===== config.mk =====
export PLATFORM = asap7
export DESIGN_NAME = fsm1_rr_sched
export DESIGN_NICKNAME = d
export VERILOG_FILES = /design/src/rtl/fsm1_sched_pkg.sv /design/src/rtl/fsm1_rr_sched_arbiter.sv /design/src/rtl/fsm1_rr_sched.sv
export SDC_FILE = /design/constraint.sdc
export NUM_CORES = 1
export LEC_CHECK = 0
export BUFFER_PORTS_ARGS = -buffer_cell BUFx2_ASAP7_75t_R
export CORE_MARGIN = 2.5
export CORE_UTILIZATION = 45
export CORNER = BC
export DETAILED_ROUTE_END_ITERATION = 16
export PLACE_DENSITY = 0.72
export SYNTH_ARGS = -nofsm -noshare
export SYNTH_HDL_FRONTEND = slang
export SYNTH_SLANG_ARGS = --single-unit

===== constraint.sdc =====
# times in ps, capacitances in fF
create_clock -name clk -period 170 [get_ports clk]
set_input_delay 25.5 -clock clk [delete_from_list [all_inputs] [get_ports clk]]
set_output_delay 25.5 -clock clk [all_outputs]
set_load 2 [all_outputs]

===== src/rtl/fsm1_sched_pkg.sv =====
// rtl/fsm1_sched_pkg.sv - shared types and defaults for the round-robin read scheduler
package fsm1_sched_pkg;

  localparam int NREQ_DEF    = 4;
  localparam int TIMEOUT_DEF = 15;

  typedef enum logic [2:0] {
    IDLE  = 3'd0,
    READ  = 3'd1,
    DLY   = 3'd2,
    DONE  = 3'd3,
    ABORT = 3'd4,
    XXX   = 'x
  } sched_e;

  // A single client still needs a 1-bit id field.
  function automatic int id_width(input int n);
    return (n > 1) ? $clog2(n) : 1;
  endfunction

endpackage


===== src/rtl/fsm1_rr_sched_arbiter.sv =====
// rtl/fsm1_rr_sched_arbiter.sv - combinational round-robin pick: first set req at or after ptr
module rr_arbiter
  import fsm1_sched_pkg::*;
#(
  parameter  int NREQ = NREQ_DEF,
  localparam int IDW  = id_width(NREQ)
) (
  input  logic [NREQ-1:0] req,
  input  logic [IDW-1:0]  ptr,
  output logic [IDW-1:0]  win_id,
  output logic            any
);

  logic [NREQ-1:0] w_rot;
  logic [IDW:0]    w_sum;

  // Rotating by ptr turns "first at or after ptr" into "lowest set bit".
  always_comb begin
    w_rot  = NREQ'({req, req} >> ptr);
    w_sum  = '0;
    win_id = '0;
    any    = 1'b0;
    for (int k = 0; k < NREQ; k++) begin
      if (w_rot[k] && !any) begin
        any   = 1'b1;
        w_sum = {1'b0, ptr} + (IDW+1)'(k);
        if (w_sum >= (IDW+1)'(NREQ)) begin
          w_sum = w_sum - (IDW+1)'(NREQ);
        end
        win_id = w_sum[IDW-1:0];
      end
    end
  end

endmodule


===== src/rtl/fsm1_rr_sched.sv =====
// rtl/fsm1_rr_sched.sv - round-robin scheduler sharing one rd/ds read engine among NREQ clients
module fsm1_rr_sched
  import fsm1_sched_pkg::*;
#(
  parameter  int NREQ    = NREQ_DEF,
  parameter  int TIMEOUT = TIMEOUT_DEF,
  localparam int IDW     = id_width(NREQ)
) (
  input  logic            clk,
  input  logic            rst_n,
  input  logic [NREQ-1:0] req,
  input  logic            ws,
  output logic [NREQ-1:0] gnt,
  output logic [IDW-1:0]  gnt_id,
  output logic            rd,
  output logic            ds,
  output logic [NREQ-1:0] done,
  output logic [NREQ-1:0] err,
  output logic            busy
);

  localparam int             WCW   = (TIMEOUT > 0) ? $clog2(TIMEOUT + 1) : 1;
  localparam logic [WCW-1:0] WLAST = (TIMEOUT > 0) ? WCW'(TIMEOUT - 1) : '0;

  sched_e          r_state;
  sched_e          w_next;
  logic [IDW-1:0]  r_owner;
  logic [IDW-1:0]  r_ptr;
  logic [WCW-1:0]  r_wcnt;
  logic [IDW-1:0]  w_win_id;
  logic            w_any;
  logic [IDW-1:0]  w_owner_nxt;
  logic [IDW-1:0]  w_ptr_nxt;
  logic [NREQ-1:0] w_owner_oh;
  logic            w_timeout;

  logic [NREQ-1:0] r_gnt;
  logic [IDW-1:0]  r_gnt_id;
  logic            r_rd;
  logic            r_ds;
  logic [NREQ-1:0] r_done;
  logic [NREQ-1:0] r_err;
  logic            r_busy;

  rr_arbiter #(.NREQ(NREQ)) u_arb (
    .req    (req),
    .ptr    (r_ptr),
    .win_id (w_win_id),
    .any    (w_any)
  );

  // Outputs decode from next state, so the owner must be the one being latched this edge.
  assign w_owner_nxt = (r_state == IDLE) ? w_win_id : r_owner;
  assign w_owner_oh  = NREQ'(1) << w_owner_nxt;
  assign w_ptr_nxt   = (w_owner_nxt == IDW'(NREQ - 1)) ? '0 : w_owner_nxt + 1'b1;
  assign w_timeout   = (TIMEOUT != 0) && (r_wcnt == WLAST);

  always_ff @(posedge clk or negedge rst_n) begin
    if (!rst_n) begin
      r_state <= IDLE;
    end else begin
      r_state <= w_next;
    end
  end

  always_comb begin
    w_next = r_state;
    case (r_state)
      IDLE:        w_next = w_any ? READ : IDLE;
      READ:        w_next = DLY;
      DLY: begin
        if (!ws)            w_next = DONE;
        else if (w_timeout) w_next = ABORT;
        else                w_next = READ;
      end
      DONE, ABORT: w_next = IDLE;
      default:     w_next = XXX;
    endcase
  end

  always_ff @(posedge clk or negedge rst_n) begin
    if (!rst_n) begin
      r_owner  <= '0;
      r_ptr    <= '0;
      r_wcnt   <= '0;
      r_gnt    <= '0;
      r_gnt_id <= '0;
      r_rd     <= 1'b0;
      r_ds     <= 1'b0;
      r_done   <= '0;
      r_err    <= '0;
      r_busy   <= 1'b0;
    end else begin
      if (r_state == IDLE && w_next == READ) begin
        r_owner <= w_win_id;
        r_wcnt  <= '0;
      end else if (r_state == DLY && w_next == READ) begin
        r_wcnt <= r_wcnt + 1'b1;
      end
      if (w_next == DONE || w_next == ABORT) begin
        r_ptr <= w_ptr_nxt;
      end

      r_gnt    <= '0;
      r_gnt_id <= '0;
      r_rd     <= 1'b0;
      r_ds     <= 1'b0;
      r_done   <= '0;
      r_err    <= '0;
      r_busy   <= 1'b0;
      case (w_next)
        IDLE: ;
        READ, DLY: begin
          r_gnt    <= w_owner_oh;
          r_gnt_id <= w_owner_nxt;
          r_rd     <= 1'b1;
          r_busy   <= 1'b1;
        end
        DONE: begin
          r_gnt    <= w_owner_oh;
          r_gnt_id <= w_owner_nxt;
          r_ds     <= 1'b1;
          r_done   <= w_owner_oh;
          r_busy   <= 1'b1;
        end
        ABORT: begin
          r_gnt    <= w_owner_oh;
          r_gnt_id <= w_owner_nxt;
          r_err    <= w_owner_oh;
          r_busy   <= 1'b1;
        end
        default: begin
          r_gnt    <= 'x;
          r_gnt_id <= 'x;
          r_rd     <= 1'bx;
          r_ds     <= 1'bx;
          r_done   <= 'x;
          r_err    <= 'x;
          r_busy   <= 1'bx;
        end
      endcase
    end
  end

  assign gnt    = r_gnt;
  assign gnt_id = r_gnt_id;
  assign rd     = r_rd;
  assign ds     = r_ds;
  assign done   = r_done;
  assign err    = r_err;
  assign busy   = r_busy;

endmodule


==> results of run 1 <==
[critical path, delay by kind of cell, from the launching register on]
kind | cells | cell delay [ps]
xor gates and xnor gates | 1 | 26
DFF | 1 | 47
buffers and inverters | 1 | 17
and+or+nand+nor | 4 | 74
[per-stage QoR]
stage / area, µm² / utilization, % / hold WS (ps) / worst slack (ps)
finish: 27.7 / 63.9 / 5.05 / -4.89
global route: 27.7 / 63.9 / 5.63 / -7.86
floorplan: 22.0 / - / 8.60 / -11.5
global placement: 26.4 / 60.9 / 41.1 / -1.05
detailed placement: 26.4 / 60.9 / 41.3 / -3.69
CTS: 27.3 / 63.0 / 5.53 / -3.38
[kinds of logic after synthesis]
logic type,count (synthesis),share of synthesized area (%)
compound gates,24,14.5
simple gates,45,22.6
xor+xnor,2,1.57
other cells,1,0.214
flops,28,52.0
buf+inv,38,9.14
[power by group through the flow]
stage | sequential (mW) | clock [mW] | combinational [mW]
3_5_place_dp | 0.347 | 0 | 0.598
6_report | 0.333 | 0.104 | 0.676
4_1_cts | 0.340 | 0.105 | 0.638
3_3_place_gp | 0.345 | 0 | 0.589
5_1_grt | 0.335 | 0.113 | 0.708
2_1_floorplan | 0.349 | 0 | 0.432
[worst max-delay path by stage]
stage / startpoint / endpoint
2_1_floorplan: r_state[0]$_DFF_PN0_ / r_wcnt[2]$_DFFE_PN0P_
4_1_cts: r_state[2]$_DFF_PN0_ / r_wcnt[2]$_DFFE_PN0P_
6_report: r_state[2]$_DFF_PN0_ / r_wcnt[2]$_DFFE_PN0P_
3_3_place_gp: r_state[0]$_DFF_PN0_ / r_wcnt[2]$_DFFE_PN0P_
3_5_place_dp: r_state[1]$_DFF_PN0_ / r_wcnt[2]$_DFFE_PN0P_
5_1_grt: r_ptr[1]$_DFFE_PN0P_ / gnt[2]$_DFF_PN0_
[flip-flops by register name, indices dropped and copies added (netlist names)]
register and flops:
r_ptr 2, rd 1, gnt 4, ds 1
r_owner 2, r_state 3, r_wcnt 4, busy 1
done 4, err 4, gnt_id 2
[cells in the mapped netlist, drive strengths merged, types with 3 or more instances]
cell type,n,area (µm²)
BUF,4,0.335
INV,34,1.53
NAND2,4,0.408
AND3,10,0.875
AND2,5,0.496
AO21,6,0.525
NOR2,7,0.612
OA211,4,0.467
DFFASRHQN,28,10.6
OR5,7,0.831
OR4,3,0.335
OR3,3,0.262
[timing repair]
action / 4_1_cts / 5_1_grt
pin swaps: 10 / 9
setup endpoints to repair: 14 / 15
resized for setup: 4 / 2
hold buffers: 1 / 0
setup buffers: 5 / 4
cloned: 0 / 0
hold endpoints to repair: 28 / 0
[layout make-up]
type | count | area, µm² | share of cell area [%]
Clock buffer | 3 | 0.219 | 0.789
Timing Repair Buffer | 52 | 4.37 | 15.8
Tie cell | 28 | 1.22 | 4.42
Sequential cell | 28 | 10.6 | 38.3
Inverter | 34 | 1.55 | 5.57
Multi-Input combinational cell | 71 | 8.28 | 29.9
Clock inverter | 1 | 0.0729 | 0.263
Tap cell | 48 | 1.40 | 5.05
[per-layer routing]
| metal | track usage (%) | vias up | share of wire (%) | routed length [µm] |
|---|---|---|---|---|
| M7 | 0 | - | 0 | 0 |
| M6 | 0 | 0 | 0 | 0 |
| M5 | 1.43 | 2 | 4.6 | 18 |
| M4 | 1.14 | 13 | 8.4 | 33 |
| M3 | 7.52 | 79 | 52 | 204 |
| M2 | 7.16 | 770 | 34 | 135 |
| M1 | - | 586 | - | - |
==> results.md, run 1 <==
- Status: finished with violations
- Failing checks: negative setup slack
- Worst R2R End: r_wcnt[2]$_DFFE_PN0P_
- CTS tree: built
- Final ANT Viol Nets: 0
- Cells after synthesis: 138
- Io pins: 24
- Total negative setup slack: -13.6 ps
- DP HPWL: 320 µm
- Crit-path slowest cell: DFFASRHQNx1
- Switch Pwr: 0.452 mW
- Largest stage delay, worst path: 47 ps
- Vias in the first global route: 1387
- GPL Wtd Cong: 0.523
- Critical Path RT: 197 ps
- Final hold vios: 0
- DRT Pass-1 Iters: 3
- DR WL/cell: 1.48 µm
- NumNets Final: 225
- First-pass GRT wire length: 649 µm
- Fin. max-slew vios: 0
- Max-cap violations: 0
- Clock Latency Late Sink: 39 ps
- Final std cells w/o fill: 265
- Fillers: 228
- Max Clk Rate: 5720 MHz
- Max IR drop VDD: 8180 µV
- Setup violators final: 6
- Slew @ Worst Pin: 83.6 ps
- WS Path Type: flip-flop to flip-flop
- Chip Height: 11.7 µm
- Seq/Total Area, Yosys: 52.0%
- Ys flop type: DFFASRHQNx1
- Pwr per Cell Area: 40100 nW/µm²
- Port bufs: 23
- Drt initial violations: 20
- Clock root cell: BUFx2
- Synth async-reset ratio: 100%
- Mapped Area: 20.4 µm²
- Startpoint Class: flip-flop
- Tot GR Track Use: 3.57%
- Share of layout cells above drive strength 1: 38.7%
- Die width: 11.7 µm
- Proportion of power drawn by the clock network: 9.4%
- Diodes inserted: 0
- Gr ovfl total: 0
- Yosys cell types: 36
- Final period utilization: 103%
- RR Startpoint: r_state[2]$_DFF_PN0_
- Clk_skew: 4.37 ps
- Placed insts: 252
- Sw Share: 40.6%
- Worst R2R Setup Slack: -5 ps
- FF+latch count, synth: 28
- Pwr Total: 1.11 mW
- Die ar.: 138 µm²
- Core area: 43.4 µm²
- Number of buffers created by CTS: 3
- Max clock buf depth: 2
- Worst EP arrival: 202 ps
- Crit. End Element: flip-flop
- Final min period: 175 ps
- Worst hold path type: input pin to async pin
- Rows: 24
- Reg clk slew, reported paths: 37 ps
- Sequential share of power: 29.9%
- Setup WS post-layout: -4.89 ps
- P&R area growth vs syn: 35.9%
- Comb pwr share: 60.7%
- Vias: 1450
- Commonest cells after routing, fill and taps aside: INVx1 (32), DFFASRHQNx1 (28), TIEHIx1 (28)
- H-tree Lvls: 1
- Pin count of the biggest net entering global routing: 29
- Cell count of the worst reg-to-reg path: 6
- P_leak: 13.6 nW
- CP Cell Sequence: BUFx6f -> NAND2x2 -> OR2x6 -> OR4x2 -> XOR2x2 -> AND2x2
- Commonest non-fill, non-tap cell in the layout: INVx1
- Max_slew headroom: 73.9%
- Vias per cell: 5.47
- Unrepaired setup endpoints after global routing: true
- Post-Syn Area per Cell: 0.148 µm²
- Clk sinks: 28
- Ys Warns: 1
- Crit-path max FO: 4
- Initial core utilization: 47.0%
- Pint: 0.662 mW
- Post-route DRC: 0
- Post-Route WL: 392 µm
Note: power is estimated with default switching activity, not from simulation.
==> run 2, diff against run 1 <==
--- a/config.mk
+++ b/config.mk
@@ -5,7 +5,7 @@
 export SDC_FILE = /design/constraint.sdc
 export NUM_CORES = 1
 export LEC_CHECK = 0
-export BUFFER_PORTS_ARGS = -buffer_cell BUFx2_ASAP7_75t_R
+export BUFFER_PORTS_ARGS = -buffer_cell BUFx4_ASAP7_75t_R
 export CORE_MARGIN = 2.5
 export CORE_UTILIZATION = 45
 export CORNER = BC
==> run 2 against run 1 <==
The run still ends with negative setup slack unresolved. Critical path depth unchanged. Maximum frequency increased by 0.25%. Non-clock buffer count is the same. Worst hold slack got worse by 1.8 ps. Wire length up 0.77%. Clock skew decreased by 1.3 ps. First-iteration DRC count rose by 45%. Cell area grew 1.5%. Core utilization grew 0.97 points. Largest cell class unchanged.
==> results.md, run 2 (same netlist as run 1, synthesis figures left out) <==
- Status: finished with violations (unchanged)
- Failing checks: negative setup slack (unchanged)
- Diodes inserted: 0 (unchanged)
- Crit. End Element: flip-flop (unchanged)
- Vias: 1475 (was 1450)
- Die ar.: 138 µm² (unchanged)
- Placement-stage cell area: 27.1 µm² (was 26.4 µm²)
- Unrepaired setup endpoints after global routing: true (unchanged)
- Critical Path RT: 195 ps (was 197 ps)
- Worst hold path type: input pin to async pin (unchanged)
- Final hold vios: 0 (unchanged)
- Startpoint Class: flip-flop (unchanged)
- Placed insts: 253 (was 252)
- Max_slew headroom: 84.6% (was 73.9%)
- Vias per cell: 5.59 (was 5.47)
- Post-route DRC: 0 (unchanged)
- Worst slack at placement: -7.30 ps (was -3.69 ps)
- Clock root cell: BUFx2 (unchanged)
- M4 WL: 31 µm (was 33 µm)
- NumNets Final: 225 (unchanged)
- Clock Latency Late Sink: 37 ps (was 39 ps)
- First-pass GRT wire length: 646 µm (was 649 µm)
- Pin count of the biggest net entering global routing: 29 (unchanged)
- Final ANT Viol Nets: 0 (unchanged)
- Max IR drop VDD: 8760 µV (was 8180 µV)
- Max-cap violations: 0 (unchanged)
- Max clock buf depth: 2 (unchanged)
- Io pins: 24 (unchanged)
- Vias in the first global route: 1360 (was 1387)
- Slew @ Worst Pin: 49.3 ps (was 83.6 ps)
- M2 wire length: 135 µm (unchanged)
- DR WL/cell: 1.50 µm (was 1.48 µm)
- Fin. max-slew vios: 0 (unchanged)
- Max Clk Rate: 5730 MHz (was 5720 MHz)
- Crit-path max FO: 3 (was 4)
- Reg clk slew, reported paths: 31 ps (was 37 ps)
- Clk_skew: 3.08 ps (was 4.37 ps)
- Chip Height: 11.7 µm (unchanged)
- Gr ovfl total: 0 (unchanged)
- P_leak: 14.4 nW (was 13.6 nW)
- Setup WS post-layout: -4.46 ps (was -4.89 ps)
- Die width: 11.7 µm (unchanged)
- Commonest cells after routing, fill and taps aside: INVx1 (32), DFFASRHQNx1 (28), TIEHIx1 (28) (unchanged)
- Port bufs: 23 (unchanged)
- DP HPWL: 323 µm (was 320 µm)
- Number of buffers created by CTS: 3 (unchanged)
- Setup violators final: 8 (was 6)
- GPL Wtd Cong: 0.509 (was 0.523)
- Commonest non-fill, non-tap cell in the layout: INVx1 (unchanged)
- P&R area growth vs syn: 37.9% (was 35.9%)
- Tot GR Track Use: 3.62% (was 3.57%)
- Share of layout cells above drive strength 1: 38.0% (was 38.7%)
- Post-route cell area: 28.2 µm² (was 27.7 µm²)
- Worst R2R Setup Slack: -4 ps (was -5 ps)
- WS Path Type: flip-flop to flip-flop (unchanged)
- Total negative setup slack: -11.4 ps (was -13.6 ps)
- CTS tree: built (unchanged)
- Pwr per Cell Area: 38800 nW/µm² (was 40100 nW/µm²)
- Rows: 24 (unchanged)
- Worst EP arrival: 199 ps (was 202 ps)
- Core area: 43.4 µm² (unchanged)
- Post-Route WL: 395 µm (was 392 µm)
- Final core utilization: 64.9% (was 63.9%)
- DRT Pass-1 Iters: 3 (unchanged)
- WHS: 3.23 ps (was 5.05 ps)
- Final min period: 174 ps (was 175 ps)
- H-tree Lvls: 1 (unchanged)
- Final std cells w/o fill: 264 (was 265)
- Pwr Total: 1.09 mW (was 1.11 mW)
- M3 Wirelength: 212 µm (was 204 µm)
- Clk sinks: 28 (unchanged)
- Initial core utilization: 47.0% (unchanged)
- Final period utilization: 103% (about the same)
- Drt initial violations: 29 (was 20)
[run 2: worst max-delay path, cell delays in order, from the launching register on]
cell and delay, ps:
DFFASRHQNx1 47, BUFx6f 17, NAND2x2 8, OR2x6 19, OR4x2 32, XOR2x2 25
AND2x2 14
[run 2: final cells by class]
class	count	area, µm²
tap	48	1.40
timing repair buffer	52	5.04
tie	28	1.22
clock buffer	3	0.219
inverter	34	1.53
fill	226	15.2
sequential	28	10.6
multi-input combinational	71	8.12
[run 2: path summary, 6_finish.rpt]
kind | from | to | cells after the start
setup / recovery | r_state[0]$_DFF_PN0_ | r_wcnt[2]$_DFFE_PN0P_ | 6
hold / removal | rst_n | done[1]$_DFF_PN0_ | 2
setup reg to reg | r_state[0]$_DFF_PN0_ | r_wcnt[2]$_DFFE_PN0P_ | 6
hold reg to reg | r_ptr[0]$_DFFE_PN0P_ | r_ptr[0]$_DFFE_PN0P_ | 2
max in group asynchronous | rst_n | r_state[0]$_DFF_PN0_ | 2
min in group clk | ws | ds$_DFF_PN0_ | 3
[run 2: repair_timing]
| action | in CTS | in global routing |
|---|---|---|
| gates resized for setup | 3 | 1 |
| pin swaps | 6 | 8 |
| hold buffers | 1 | 0 |
| endpoints found under the setup margin | 13 | 15 |
| setup buffers | 4 | 3 |
| endpoints found under the hold margin | 28 | 0 |
[run 2: report_power, final]
group          leakage (nW)  total, mW  internal [mW]  switching, mW
Sequential             3.02      0.334          0.295         0.0387
Clock                 0.130     0.0914         0.0244         0.0670
Combinational          11.2      0.668          0.340          0.328
Total                  14.4       1.09          0.659          0.434
[run 2: layer usage]
layer | vias to the layer above | part of all wire (%) | GRT usage, %
M1 | 585 | - | -
M2 | 806 | 34 | 6.99
M3 | 69 | 54 | 7.92
M4 | 15 | 7.8 | 1.20
M5 | 0 | 4.3 | 1.31
M6 | 0 | 0 | 0
M7 | - | 0 | 0
